The PDK used here is IHP SG13G2 with a modified .lib file: the timing, capacitance and power values were changed, while the .lef, .gds and wire RC files are unchanged. All results below are for the modified .lib, and differ from what the original PDK gives.

## src/rtl/acc_pkg.sv

```systemverilog
// Shared types and sizing constants for the accelerator register file.
package acc_pkg;

  localparam int unsigned ACC_NREGS  = 32;
  localparam int unsigned ACC_DATA_W = 32;
  localparam int unsigned ACC_PEND_W = 2;

  typedef logic [ACC_DATA_W-1:0]        data_t;
  typedef logic [$clog2(ACC_NREGS)-1:0] reg_addr_t;
  typedef reg_addr_t                    acc_rf_addr_t;
  typedef logic [ACC_PEND_W-1:0]        pend_cnt_t;

endpackage

```

## src/rtl/acc_scoreboard.sv

```systemverilog
// Per-register count of FPU results in flight; drives issue back-pressure,
// the read hazard view and the busy flag.
module acc_scoreboard
  import acc_pkg::*;
#(
  parameter int unsigned NREGS  = ACC_NREGS,
  parameter int unsigned PEND_W = ACC_PEND_W
) (
  input  logic                     clk_i,
  input  logic                     rst_i,
  input  logic                     iss_valid_i,
  input  logic [$clog2(NREGS)-1:0] iss_tag_i,
  input  logic                     wren_i,
  input  logic [$clog2(NREGS)-1:0] waddr_i,
  output logic                     iss_full_o,
  output logic [NREGS-1:0]         pend_o,
  output logic [NREGS-1:0]         dec_o,
  output logic                     busy_o
);

  localparam int unsigned AW = $clog2(NREGS);
  localparam logic [PEND_W-1:0] CNT_MAX = '1;

  logic [PEND_W-1:0] r_cnt [NREGS];
  logic [NREGS-1:0]  w_inc;
  logic [NREGS-1:0]  w_dec;

  // pend_o is the count after this cycle's write-back, so a read can be
  // released in the same cycle the last outstanding result arrives.
  always_comb begin
    w_inc      = '0;
    w_dec      = '0;
    pend_o     = '0;
    busy_o     = 1'b0;
    iss_full_o = (r_cnt[iss_tag_i] == CNT_MAX) && !(wren_i && (waddr_i == iss_tag_i));
    for (int unsigned n = 0; n < NREGS; n++) begin
      w_dec[n]  = wren_i && (waddr_i == AW'(n)) && (r_cnt[n] != '0);
      w_inc[n]  = iss_valid_i && (iss_tag_i == AW'(n)) && !iss_full_o;
      pend_o[n] = (r_cnt[n] - PEND_W'(w_dec[n])) != '0;
      busy_o    = busy_o | (r_cnt[n] != '0);
    end
  end

  assign dec_o = w_dec;

  always_ff @(posedge clk_i) begin
    for (int unsigned n = 0; n < NREGS; n++) begin
      if (rst_i) begin
        r_cnt[n] <= '0;
      end else if (w_inc[n] && !w_dec[n]) begin
        r_cnt[n] <= r_cnt[n] + 1'b1;
      end else if (w_dec[n] && !w_inc[n]) begin
        r_cnt[n] <= r_cnt[n] - 1'b1;
      end
    end
  end

  a_no_issue_when_full: assert property (@(posedge clk_i) disable iff (rst_i)
    !(iss_valid_i && iss_full_o));

endmodule

```

## src/rtl/acc_regfile.sv

```systemverilog
// Accelerator register file: scoreboarded controller read port, FPU
// write-back sink and a lower-priority CPU load/drain port.
module acc_regfile
  import acc_pkg::*;
#(
  parameter int unsigned NREGS  = ACC_NREGS,
  parameter int unsigned DATA_W = ACC_DATA_W,
  parameter int unsigned PEND_W = ACC_PEND_W
) (
  input  logic                     clk_i,
  input  logic                     rst_i,
  input  logic                     rreq_i,
  input  logic [$clog2(NREGS)-1:0] raddr_i,
  output logic [DATA_W-1:0]        rdata_o,
  output logic                     rvalid_o,
  input  logic                     iss_valid_i,
  input  logic [$clog2(NREGS)-1:0] iss_tag_i,
  output logic                     iss_full_o,
  input  logic                     wren_i,
  input  logic [$clog2(NREGS)-1:0] waddr_i,
  input  logic [DATA_W-1:0]        wdata_i,
  input  logic                     cpu_we_i,
  input  logic [$clog2(NREGS)-1:0] cpu_addr_i,
  input  logic [DATA_W-1:0]        cpu_wdata_i,
  output logic                     cpu_wready_o,
  output logic [DATA_W-1:0]        cpu_rdata_o,
  output logic                     busy_o
);

  logic [DATA_W-1:0] r_mem [NREGS];
  logic [DATA_W-1:0] r_rdata;
  logic              r_rvalid;
  logic [NREGS-1:0]  w_pend;
  logic [NREGS-1:0]  w_dec;
  logic              w_serve;
  logic [DATA_W-1:0] w_rd_data;

  acc_scoreboard #(
    .NREGS  (NREGS),
    .PEND_W (PEND_W)
  ) u_sb (
    .clk_i       (clk_i),
    .rst_i       (rst_i),
    .iss_valid_i (iss_valid_i),
    .iss_tag_i   (iss_tag_i),
    .wren_i      (wren_i),
    .waddr_i     (waddr_i),
    .iss_full_o  (iss_full_o),
    .pend_o      (w_pend),
    .dec_o       (w_dec),
    .busy_o      (busy_o)
  );

  // Bypass follows any write-back to the read address, stray or not.
  always_comb begin
    w_serve   = rreq_i && !r_rvalid && !w_pend[raddr_i];
    w_rd_data = (wren_i && (waddr_i == raddr_i)) ? wdata_i : r_mem[raddr_i];
  end

  assign cpu_wready_o = !wren_i;
  assign cpu_rdata_o  = r_mem[cpu_addr_i];
  assign rdata_o      = r_rdata;
  assign rvalid_o     = r_rvalid;

  always_ff @(posedge clk_i) begin
    if (rst_i) begin
      for (int unsigned n = 0; n < NREGS; n++) begin
        r_mem[n] <= '0;
      end
      r_rvalid <= 1'b0;
      r_rdata  <= '0;
    end else begin
      if (wren_i) begin
        r_mem[waddr_i] <= wdata_i;
      end else if (cpu_we_i) begin
        r_mem[cpu_addr_i] <= cpu_wdata_i;
      end
      r_rvalid <= w_serve;
      if (w_serve) begin
        r_rdata <= w_rd_data;
      end
    end
  end

endmodule

```

## config.mk

```make
export PLATFORM = ihp-sg13g2
export DESIGN_NAME = acc_regfile
export DESIGN_NICKNAME = d
export VERILOG_FILES = /design/src/rtl/acc_pkg.sv /design/src/rtl/acc_scoreboard.sv /design/src/rtl/acc_regfile.sv
export SDC_FILE = /design/constraint.sdc
export NUM_CORES = 2
export LEC_CHECK = 0
export BUFFER_PORTS_ARGS = -buffer_cell sg13g2_buf_2
export CORE_ASPECT_RATIO = 1.1
export CORE_MARGIN = 24
export CORE_UTILIZATION = 48
export CTS_CLUSTER_SIZE = 4
export DETAILED_ROUTE_END_ITERATION = 10
export GPL_TIMING_DRIVEN = 0
export LIB_FILES = /design/modified/sg13g2_stdcell_typ_1p20V_25C.lib
export PLACE_DENSITY = 0.66
export SETUP_SLACK_MARGIN = 0.4
export SKIP_LAST_GASP = 1
export SLEW_MARGIN = 0
export SYNTH_ARGS = -nofsm -noshare
export SYNTH_HDL_FRONTEND = slang
export SYNTH_SLANG_ARGS = --single-unit
```

## constraint.sdc

```tcl
create_clock -name clk_i -period 2.7 [get_ports clk_i]
set_input_delay 0.405 -clock clk_i [delete_from_list [all_inputs] [get_ports clk_i]]
set_output_delay 0.405 -clock clk_i [all_outputs]
set_load 0.02 [all_outputs]
```

## ihp-sg13g2_excerpts/config.mk

```make
# Some lines of ihp-sg13g2/config.mk
# The design's config.mk overrides what is set with ?=.
export DONT_USE_CELLS += \
sg13g2_lgcp_1 \
sg13g2_sighold \
sg13g2_slgcp_1 \
sg13g2_dfrbp_2
export MIN_ROUTING_LAYER    ?= Metal2
export MAX_ROUTING_LAYER    ?= Metal5
```

## ihp-sg13g2_excerpts/tech.lef

```lef
# Some lines of ihp-sg13g2/lef/sg13g2_tech.lef
LAYER Metal2
  TYPE ROUTING ;
  DIRECTION VERTICAL ;
  PITCH 0.48 ;
  WIDTH 0.20 ;
END Metal2
LAYER Metal3
  TYPE ROUTING ;
  DIRECTION HORIZONTAL ;
  PITCH 0.42 ;
  WIDTH 0.20 ;
END Metal3
LAYER Metal4
  TYPE ROUTING ;
  DIRECTION VERTICAL ;
  PITCH 0.48 ;
  WIDTH 0.20 ;
END Metal4
LAYER Metal5
  TYPE ROUTING ;
  DIRECTION HORIZONTAL ;
  PITCH 0.42 ;
  WIDTH 0.20 ;
END Metal5
# Some lines of ihp-sg13g2/lef/sg13g2_stdcell.lef
SITE CoreSite
  CLASS CORE ;
  SIZE 0.48 BY 3.78 ;
END CoreSite
```

## ihp-sg13g2_excerpts/setRC.tcl

```tcl
# Some lines of ihp-sg13g2/setRC.tcl
# Resistance in kohm and capacitance in pF, per um of wire. Final timing uses extracted values instead.
set_layer_rc -layer Metal2 -resistance 2.53519E-03 -capacitance 1.69121E-04
set_layer_rc -layer Metal3 -resistance 1.54329E-03 -capacitance 1.82832E-04
set_layer_rc -layer Metal4 -resistance 6.31424E-04 -capacitance 1.66454E-04
set_layer_rc -layer Metal5 -resistance 6.84051E-04 -capacitance 8.57431E-05
set_wire_rc -signal -resistance 2.07259E-03 -capacitance 1.73072E-04
set_wire_rc -clock -resistance 2.48603E-03 -capacitance 1.44812E-04
```

## ihp-sg13g2_excerpts/modified/cells.lib

```liberty
/* Modified .lib (not the original IHP SG13G2 values) */
/* Excerpt of the modified library that the flow read. It holds, for a selection of cell families,
   the type with the most total area after synthesis. It also covers part of the worst setup path
   after layout. Some of that path's arcs have their delay table, with only the index points near
   the path's slews and loads. The other tables are samples, cut to their first index points. Other
   cells, attributes and tables are omitted. */
/* /design/modified/sg13g2_stdcell_typ_1p20V_25C.lib (modified) */
library (sg13g2_stdcell_typ_1p20V_25C) {
  delay_model : table_lookup;
  capacitive_load_unit (1,pf);
  leakage_power_unit : "1pW";
  time_unit : "1ns";
  voltage_unit : "1V";
  nom_voltage : 1.2;
  power_lut_template (POWER_7x7ds1) {
    variable_1 : input_transition_time;
    variable_2 : total_output_net_capacitance;
  }
  lu_table_template (TIMING_DELAY_7x7ds1) {
    variable_1 : input_net_transition;
    variable_2 : total_output_net_capacitance;
  }
  power_lut_template (passive_POWER_7x1ds1) {
    variable_1 : input_transition_time;
  }
  cell (sg13g2_a21oi_1) {
    area : 9.072;
    cell_leakage_power : 67.5414;
    pin (Y) {
      direction : "output";
      function : "!((A1*A2)+B1)";
      max_capacitance : 0.3;
      timing () {
        related_pin : "A2";
        timing_sense : negative_unate;
        timing_type : combinational;
        cell_rise (TIMING_DELAY_7x7ds1) {
          index_1 ("0.0966, 0.174");
          index_2 ("0.001, 0.0234");
          values ( \
            "0.0864495, 0.228422", \
            "0.104141, 0.257375" \
          );
        }
      }
    }
    pin (A1) {
      direction : "input";
      capacitance : 0.00367698;
      rise_capacitance : 0.00364282;
      fall_capacitance : 0.00371114;
    }
    pin (A2) {
      direction : "input";
      capacitance : 0.00372038;
      rise_capacitance : 0.0037769;
      fall_capacitance : 0.00366386;
    }
    pin (B1) {
      direction : "input";
      capacitance : 0.00351151;
      rise_capacitance : 0.00359754;
      fall_capacitance : 0.0034255;
    }
  }
  cell (sg13g2_and2_1) {
    area : 9.072;
    cell_leakage_power : 93.5748;
    pin (X) {
      direction : "output";
      function : "(A*B)";
      max_capacitance : 0.3;
      timing () {
        related_pin : "A";
        timing_sense : positive_unate;
        timing_type : combinational;
        cell_rise (TIMING_DELAY_7x7ds1) {
          index_1 ("0.0186, 0.0966");
          index_2 ("0.001, 0.0234, 0.039");
          values ( \
            "0.0749162, 0.152643, 0.202027", \
            "0.111291, 0.190117, 0.239415" \
          );
        }
      }
    }
    pin (A) {
      direction : "input";
      capacitance : 0.00355958;
      rise_capacitance : 0.00356212;
      fall_capacitance : 0.00355704;
    }
    pin (B) {
      direction : "input";
      capacitance : 0.00355057;
      rise_capacitance : 0.0036253;
      fall_capacitance : 0.00347584;
    }
  }
  cell (sg13g2_buf_1) {
    area : 7.2576;
    cell_leakage_power : 69.4997;
    pin (X) {
      direction : "output";
      function : "A";
      max_capacitance : 0.3;
    }
    pin (A) {
      direction : "input";
      capacitance : 0.00235393;
      rise_capacitance : 0.00238444;
      fall_capacitance : 0.00232341;
    }
  }
  cell (sg13g2_buf_2) {
    area : 9.072;
    pin (X) {
      direction : "output";
      function : "A";
      max_capacitance : 0.6;
      timing () {
        related_pin : "A";
        timing_sense : positive_unate;
        timing_type : combinational;
        cell_rise (TIMING_DELAY_7x7ds1) {
          index_1 ("0.0966, 0.174, 0.3294");
          index_2 ("0.078, 0.1296");
          values ( \
            "0.233453, 0.313982", \
            "0.262319, 0.342947", \
            "0.305523, 0.385682" \
          );
        }
      }
    }
    pin (A) {
      direction : "input";
      capacitance : 0.00272403;
      rise_capacitance : 0.00276952;
      fall_capacitance : 0.00267854;
    }
  }
  cell (sg13g2_dfrbpq_1) {
    area : 48.9888;
    cell_leakage_power : 275.679;
    pin (Q) {
      direction : "output";
      function : "IQ";
      max_capacitance : 0.3;
      timing () {
        related_pin : "CLK";
        timing_sense : non_unate;
        timing_type : rising_edge;
        cell_rise (TIMING_DELAY_7x7ds1) {
          index_1 ("0.0186, 0.0966, 0.174");
          index_2 ("0.001, 0.0234");
          values ( \
            "0.148496, 0.210478", \
            "0.184189, 0.246717", \
            "0.208574, 0.270987" \
          );
        }
      }
    }
    pin (CLK) {
      direction : "input";
      capacitance : 0.00296356;
      rise_capacitance : 0.0031772;
      fall_capacitance : 0.0027143;
      internal_power () {
        rise_power (passive_POWER_7x1ds1) {
          index_1 ("0.0186, 0.0966");
          values ( \
            "0.0102735, 0.00991427" \
          );
        }
      }
    }
    pin (D) {
      direction : "input";
      capacitance : 0.00151899;
      rise_capacitance : 0.0015082;
      fall_capacitance : 0.0015298;
    }
    pin (RESET_B) {
      direction : "input";
      capacitance : 0.00544273;
      rise_capacitance : 0.00545335;
      fall_capacitance : 0.00543387;
    }
    ff (IQ,IQN) {
      clear : "RESET_B'";
      clocked_on : "CLK";
      next_state : "D";
    }
  }
  cell (sg13g2_inv_1) {
    area : 5.4432;
    cell_leakage_power : 32.7617;
    pin (Y) {
      direction : "output";
      function : "!(A)";
      max_capacitance : 0.3;
      timing () {
        related_pin : "A";
        timing_sense : negative_unate;
        timing_type : combinational;
        cell_rise (TIMING_DELAY_7x7ds1) {
          index_1 ("0.0186, 0.0966");
          index_2 ("0.001, 0.0234, 0.039");
          values ( \
            "0.0164518, 0.0679175, 0.10251", \
            "0.0318667, 0.101903, 0.137874" \
          );
        }
      }
    }
    pin (A) {
      direction : "input";
      capacitance : 0.00367034;
      rise_capacitance : 0.00373658;
      fall_capacitance : 0.00360411;
    }
  }
  cell (sg13g2_mux4_1) {
    area : 38.1024;
    cell_leakage_power : 241.787;
    pin (X) {
      direction : "output";
      function : "(A0*(!S0*!S1))+(A1*(S0*!S1))+(A2*(!S0*S1))+(A3*(S0*S1))";
      max_capacitance : 0.3;
      timing () {
        related_pin : "A0";
        timing_sense : positive_unate;
        timing_type : combinational;
        cell_rise (TIMING_DELAY_7x7ds1) {
          index_1 ("0.0186, 0.0966");
          index_2 ("0.001, 0.0234");
          values ( \
            "0.0948702, 0.149851", \
            "0.117608, 0.172681" \
          );
        }
      }
      internal_power () {
        related_pin : "S1";
        rise_power (POWER_7x7ds1) {
          index_1 ("0.0186, 0.0966");
          index_2 ("0.001, 0.0234, 0.039");
          values ( \
            "0.0102623, 0.0106752, 0.0107383", \
            "0.0106672, 0.0111673, 0.0112002" \
          );
        }
      }
    }
    pin (A0) {
      direction : "input";
      capacitance : 0.00367277;
      rise_capacitance : 0.00373016;
      fall_capacitance : 0.00361537;
    }
    pin (A1) {
      direction : "input";
      capacitance : 0.00364286;
      rise_capacitance : 0.00369673;
      fall_capacitance : 0.003589;
    }
    pin (A2) {
      direction : "input";
      capacitance : 0.00367099;
      rise_capacitance : 0.0037261;
      fall_capacitance : 0.00361588;
    }
    pin (A3) {
      direction : "input";
      capacitance : 0.00375251;
      rise_capacitance : 0.00380607;
      fall_capacitance : 0.00369893;
    }
    pin (S0) {
      direction : "input";
      capacitance : 0.0108884;
      rise_capacitance : 0.0129765;
      fall_capacitance : 0.00880031;
    }
    pin (S1) {
      direction : "input";
      capacitance : 0.00662383;
      rise_capacitance : 0.00669676;
      fall_capacitance : 0.0065509;
    }
  }
  cell (sg13g2_nand3_1) {
    area : 9.072;
    cell_leakage_power : 68.876;
    pin (Y) {
      direction : "output";
      function : "!(A*B*C)";
      max_capacitance : 0.3;
      timing () {
        related_pin : "C";
        timing_sense : negative_unate;
        timing_type : combinational;
        cell_fall (TIMING_DELAY_7x7ds1) {
          index_1 ("0.0186, 0.0966, 0.174");
          index_2 ("0.001, 0.0234");
          values ( \
            "0.0462924, 0.155936", \
            "0.0671432, 0.181248", \
            "0.0809101, 0.202648" \
          );
        }
      }
    }
    pin (A) {
      direction : "input";
      capacitance : 0.00420446;
      rise_capacitance : 0.00425698;
      fall_capacitance : 0.00415195;
    }
    pin (B) {
      direction : "input";
      capacitance : 0.00439386;
      rise_capacitance : 0.00454777;
      fall_capacitance : 0.00423994;
    }
    pin (C) {
      direction : "input";
      capacitance : 0.00434959;
      rise_capacitance : 0.00452637;
      fall_capacitance : 0.00417281;
    }
  }
  cell (sg13g2_nor2_1) {
    area : 7.2576;
    cell_leakage_power : 38.974;
    pin (Y) {
      direction : "output";
      function : "!(A+B)";
      max_capacitance : 0.3;
      timing () {
        related_pin : "A";
        timing_sense : negative_unate;
        timing_type : combinational;
        cell_rise (TIMING_DELAY_7x7ds1) {
          index_1 ("0.0186, 0.0966");
          index_2 ("0.001, 0.0234, 0.039");
          values ( \
            "0.0457232, 0.18848, 0.286339", \
            "0.0715156, 0.222404, 0.320592" \
          );
        }
      }
    }
    pin (A) {
      direction : "input";
      capacitance : 0.00422655;
      rise_capacitance : 0.00418693;
      fall_capacitance : 0.00426616;
    }
    pin (B) {
      direction : "input";
      capacitance : 0.00405749;
      rise_capacitance : 0.00415995;
      fall_capacitance : 0.00395502;
    }
  }
  cell (sg13g2_o21ai_1) {
    area : 9.072;
    cell_leakage_power : 98.7792;
    pin (Y) {
      direction : "output";
      function : "!((A1+A2)*B1)";
      max_capacitance : 0.3;
      timing () {
        related_pin : "A1";
        timing_sense : negative_unate;
        timing_type : combinational;
        cell_rise (TIMING_DELAY_7x7ds1) {
          index_1 ("0.0186, 0.0966");
          index_2 ("0.001, 0.0234, 0.039");
          values ( \
            "0.0695152, 0.232572, 0.344223", \
            "0.0991622, 0.266273, 0.378219" \
          );
        }
      }
      internal_power () {
        related_pin : "B1";
        rise_power (POWER_7x7ds1) {
          index_1 ("0.0186, 0.0966, 0.174");
          index_2 ("0.001, 0.0234");
          values ( \
            "0.00188149, 0.00245205", \
            "0.0017111, 0.00218983", \
            "0.00187584, 0.00202912" \
          );
        }
      }
    }
    pin (A1) {
      direction : "input";
      capacitance : 0.00431558;
      rise_capacitance : 0.00443415;
      fall_capacitance : 0.00419702;
    }
    pin (A2) {
      direction : "input";
      capacitance : 0.00427597;
      rise_capacitance : 0.00451525;
      fall_capacitance : 0.00403668;
    }
    pin (B1) {
      direction : "input";
      capacitance : 0.00410833;
      rise_capacitance : 0.00422351;
      fall_capacitance : 0.00399314;
    }
  }
  cell (sg13g2_or2_1) {
    area : 9.072;
    cell_leakage_power : 76.9797;
    pin (X) {
      direction : "output";
      function : "(A+B)";
      max_capacitance : 0.3;
      timing () {
        related_pin : "A";
        timing_sense : positive_unate;
        timing_type : combinational;
        cell_rise (TIMING_DELAY_7x7ds1) {
          index_1 ("0.0966, 0.174, 0.3294, 0.6408");
          index_2 ("0.0234, 0.039, 0.0648, 0.108");
          values ( \
            "0.142425, 0.181127, 0.244873, 0.351317", \
            "0.164529, 0.203195, 0.266882, 0.373282", \
            "0.197091, 0.235666, 0.299589, 0.405947", \
            "0.245304, 0.283386, 0.346489, 0.452653" \
          );
        }
      }
    }
    pin (A) {
      direction : "input";
      capacitance : 0.00249344;
      rise_capacitance : 0.00248389;
      fall_capacitance : 0.00250297;
    }
    pin (B) {
      direction : "input";
      capacitance : 0.00232009;
      rise_capacitance : 0.00237245;
      fall_capacitance : 0.00226772;
    }
  }
  cell (sg13g2_tiehi) {
    area : 7.2576;
    cell_leakage_power : 42.9689;
    pin (L_HI) {
      direction : "output";
      function : "1";
    }
  }
  cell (sg13g2_xnor2_1) {
    area : 14.5152;
    cell_leakage_power : 171.395;
    pin (Y) {
      direction : "output";
      function : "!(A^B)";
      max_capacitance : 0.3;
      timing () {
        related_pin : "A";
        timing_sense : non_unate;
        timing_type : combinational;
        cell_rise (TIMING_DELAY_7x7ds1) {
          index_1 ("0.0186, 0.0966, 0.174");
          index_2 ("0.001, 0.0234, 0.039");
          values ( \
            "0.0522203, 0.178958, 0.265293", \
            "0.0786603, 0.20984, 0.296524", \
            "0.0950853, 0.236512, 0.323945" \
          );
        }
      }
    }
    pin (A) {
      direction : "input";
      capacitance : 0.00764563;
      rise_capacitance : 0.00769077;
      fall_capacitance : 0.0076005;
    }
    pin (B) {
      direction : "input";
      capacitance : 0.0069201;
      rise_capacitance : 0.00694907;
      fall_capacitance : 0.00689113;
    }
  }
}
```

(results with the modified .lib)
==> Use of the excerpt's cells after synthesis <==
{ "synth_cell_usage": {"columns": ["lib_cell", "count", "total_area_um2"], "rows": [
  ["dfrbpq_1", 1154, 56533.1],
  ["mux4_1", 589, 22442.3],
  ["o21ai_1", 1180, 10705.0],
  ["nand3_1", 1098, 9961.1],
  ["buf_1", 400, 2903.0],
  ["buf_2", 237, 2150.1],
  ["a21oi_1", 131, 1188.4],
  ["nor2_1", 143, 1037.8],
  ["and2_1", 66, 598.8],
  ["or2_1", 41, 372.0],
  ["inv_1", 53, 288.5],
  ["xnor2_1", 10, 145.2],
  ["tiehi", 1, 7.3],
  ["types not in the excerpt (28)", 896, 11221.6],
  ["all cells", 5999, 119554.0]
]} }

==> Cell delays on the worst setup path of the routed design <==
Extracted parasitics: loads include the wires, and delays are computed at the effective capacitance, not at the whole load.
{ "layout_launch": {"kind": "input -> register", "input_arrival_ns": 0.4050} }
{ "layout_path_arcs": {"columns": ["lib_cell", "pins", "edge_in_out", "wire_delay_in_ns", "input_transition_ns", "load_cap_pF", "arc_delay_ns", "out_arrival_ns"], "rows": [
  ["buf_4", "A->X", "fall->fall", 0.0001, 0.0002, 0.0186, 0.0736, 0.4786],
  ["buf_2", "A->X", "fall->fall", 0.0003, 0.0310, 0.0610, 0.1613, 0.6402],
  ["buf_4", "A->X", "fall->fall", 0.0012, 0.1141, 0.0339, 0.1439, 0.7854],
  ["buf_4", "A->X", "fall->fall", 0.0004, 0.0468, 0.0973, 0.1569, 0.9426],
  ["nor2_1", "A->Y", "fall->rise", 0.0048, 0.0960, 0.0080, 0.1181, 1.0655],
  ["buf_4", "A->X", "rise->rise", 0.0001, 0.1146, 0.0967, 0.2190, 1.2846],
  ["buf_2", "A->X", "rise->rise", 0.0082, 0.1223, 0.0929, 0.2606, 1.5533],
  ["buf_2", "A->X", "rise->rise", 0.0057, 0.2191, 0.1281, 0.3466, 1.9057],
  ["a22oi_1", "B2->Y", "rise->fall", 0.0038, 0.2983, 0.0241, 0.2652, 2.1748],
  ["a21oi_2", "A1->Y", "fall->rise", 0.0010, 0.2098, 0.0373, 0.2221, 2.3978],
  ["or2_1", "A->X", "rise->rise", 0.0021, 0.2830, 0.0449, 0.2395, 2.6395],
  ["nand3_1", "C->Y", "rise->fall", 0.0023, 0.1673, 0.0099, 0.1280, 2.7698],
  ["a21oi_1", "A2->Y", "fall->rise", 0.0002, 0.1037, 0.0022, 0.0961, 2.8660]
]} }
{ "layout_capture": {"t_arrival_ns": 2.8660, "t_required_ns": 3.0920, "setup_slack_ns": 0.2259} }

(results with the modified .lib)
==> flow_summary_export.csv <==
group,metric,value,unit
drt,routed_wl,472000,um
pwr,fin_total_pwr,64.4,mW
timing,worst_clock_skew,0.0249,ns
run,cap_viol_max_count,0,
setup_path,path_max_fanout,8,
logic_synthesis,synth_comb_area_leader,"multiplexers",
pwr,ir_worst_vdd,0.0103,V
logic_synthesis,ys_seq_area_share,47.3,%
timing,tightest_slew,0.718,ns
pwr,switchingPower,11.4,mW
setup_path,required,3.09,ns
timing,setup_viol,0,
outcome,status,"finished with violations",
pwr,power_frac_comb,8.6,%
final_layout,syn2layout_area_growth,31.6,%
floorplan,rows,137,
logic_synthesis,synth_cells,5999,
pwr,internal_power,53.0,mW
floorplan,coreArea,0.246,sq mm
place,numPortBuffers,135,
logic_synthesis,yosysWarnings,1,
floorplan,die_area,0.299,sq mm
global_route,grt_first_pass_wirelength,619000,um
clock_tree,cts_max_path_buffers,4,
logic_synthesis,yosysTopAreaCellShare,47.3,%
clock_tree,root_buffer,"buf_16",
clock_tree,clkSlewWorstSetupHoldPaths,0.02,ns
setup_path,path_class,"primary input to flip-flop",
pwr,p_leak,4830,nW
outcome,violations,"fanout limit",
timing,rsz0062_at_grt,"yes",
floorplan,ios,158,
floorplan,tap_cells,0,
logic_synthesis,synth.distinct_cells,41,
drt,wl_per_cell,55.9,um
pwr,power.density,409,mW/mm^2
place,dpl.hpwl,377000,um
logic_synthesis,synth_xor_area_share,0.134,%
logic_synthesis,synth_common_cells,"1180 x o21ai_1, 1154 x dfrbpq_1, 1098 x nand3_1, 589 x mux4_1, 400 x buf_1",
pwr,pwr-share-seq,34.4,%
setup_path,crit_path_end_kind,"flip-flop",
drt,drc,0,
clock_tree,clock-sinks,1154,
setup_path,start_kind,"primary input",
global_route,grt_pass1_vias,60605,
final_layout,finalNetCount,8501,
clock_tree,cts_tree,"done",
final_layout,drive_gt1_share,17.8,%
setup_path,arrival,2.87,ns
logic_synthesis,yosysTopAreaCell,"dfrbpq_1",
global_route,antenna_found_initial,0,
global_route,grt_overflow,0,
logic_synthesis,syn-cell-area,0.120,sq mm
clock_tree,cts.htree.levels,6,
clock_tree,insertion_delay,0.52,ns
timing,fin_crit_sh,91.6,%
global_route,grt_max_degree,17,
timing,period_needed,2.47,ns
floorplan,die_width,524,um
pwr,p_clk_share,56.9,%
timing,drv_fanout,2,
timing,drv_slew,0,
logic_synthesis,synthSimpleGateAreaFrac,13.7,%
drt,vias,66827,
final_layout,fin_util,63.9,%
global_route,grt_use_total,19.5,%
place,gp_congestion,0.628,
drt,drt_iter0_drc,9010,
drt,dr.pass1.iters,5,
logic_synthesis,synth.mux.area_fraction,20.5,%
worst_hold_path,hold_class,"primary input to flip-flop",
logic_synthesis,avgSynthCellArea,19.9,sq um
drt,antenna_left,0,
logic_synthesis,synth_compound_area_share,11.0,%
pwr,switching_share,17.7,%
timing,max_freq,404,MHz
logic_synthesis,ys_ff_latch,1154,
logic_synthesis,ys_top_cells_by_area,"dfrbpq_1 47%, mux4_1 19%, o21ai_1 9.0%, nand3_1 8.3%, buf_1 2.4%",
clock_tree,numCtsBuffers,370,
logic_synthesis,synthFlopType,"dfrbpq_1",
timing,finalHoldViolCount,0,
floorplan,die_height,571,um
logic_synthesis,yosys.cell_count.top_type,"o21ai_1",
drt,viasPerCell,7.91,
timing,slew_headroom,71.4,%
floorplan,start_util,48.5,%
-- power groups by stage --
stage	combinational (mW)	sequential (mW)	clock, mW
final	5.57	22.2	36.6
after global routing	5.63	22.2	37.1
after CTS	5.28	22.2	36.3
after detailed placement	5.00	22.3	0
after global placement	4.65	22.3	0
after floorplan	3.29	22.3	0
-- flip-flops by register name (all words and copies together) (netlist names), named ones only --
| register | flops |
|---|---|
| r_mem | 1024 |
| rvalid_o | 1 |
| u_sb.r_cnt | 64 |
-- final timing paths --
check,cells past startpoint,startpoint,endpoint,slack (ns)
min,5,wren_i,flip-flop,0.24
max,13,raddr_i[1],flip-flop,0.23
min reg2reg,1,flip-flop,flip-flop,0.28
max reg2reg,12,u_sb.r_cnt[4][1],flip-flop,0.41
-- cell usage in the layout, fill, tap and decap left out, drive strengths merged, types with 6 or more instances in the layout --
master,Yosys,routed
buf,834,2090
o21ai,1180,1180
dfrbpq,1154,1154
tiehi,1,1154
nand3,1098,1098
mux4,589,589
nor2,146,146
a21oi,137,137
nand2,132,132
mux2,117,117
nor3,109,109
nand2b,70,70
and2,66,66
a22oi,59,59
inv,55,56
nand4,46,46
nor4,44,44
or2,41,41
nor2b,37,37
dlygate4sd3,0,32
a221oi,22,22
a21o,19,19
nand3b,16,16
xnor2,10,10
or3,6,6
-- layer usage --
| metal | share of wire, % | track usage, % | wire length (um) |
|---|---|---|---|
| Metal2 | 40 | 42.3 | 187000 |
| Metal3 | 42 | 30.5 | 199000 |
| Metal4 | 16 | 5.81 | 74400 |
| Metal5 | 2.5 | 1.03 | 11800 |
-- metrics by stage --
stage	cells	setup TNS (ns)	worst slack, ns	hold WS [ns]	area, sq um
finish	8444	0	0.226	0.245	157000
floorplan	7152	0	0.495	0.260	128000
global placement	7287	-28.58	-0.924	0.268	129000
CTS	8404	0	0.335	0.121	156000
detailed placement	7943	-475.99	-1.73	0.271	134000
global route	8441	0	0.272	0.141	157000
-- logic make-up after synthesis --
family          after synthesis
buf+inv                     889
flops                      1154
other cells                   1
simple gates               1821
mux                         706
xor+xnor                     11
compound gates             1417
-- worst max-delay path: stages --
cell     delay (ns)
buf_4          0.07
buf_2          0.16
buf_4          0.14
buf_4          0.16
nor2_1         0.12
buf_4          0.22
buf_2          0.26
buf_2          0.35
a22oi_1        0.27
a21oi_2        0.22
or2_1          0.24
nand3_1        0.13
a21oi_1        0.10
-- what timing repair did --
item,in CTS,in global routing
setup buffers,27,37
hold buffers,32,0
endpoints found under the setup margin,1007,829
endpoints found under the hold margin,32,0
resized for setup,659,181
pin swaps,30,41
-- final cells by class --
type	count	area [sq um]
fill	11377	89000
sequential	1154	56500
multi-input combinational	3955	54700
clock buffer	401	18200
timing repair buffer	887	9690
buffer	834	9480
tie	1154	8380
inverter	55	303
antenna	3	16.3
clock inverter	1	7.26
Note: power is estimated with default switching activity, not from simulation.
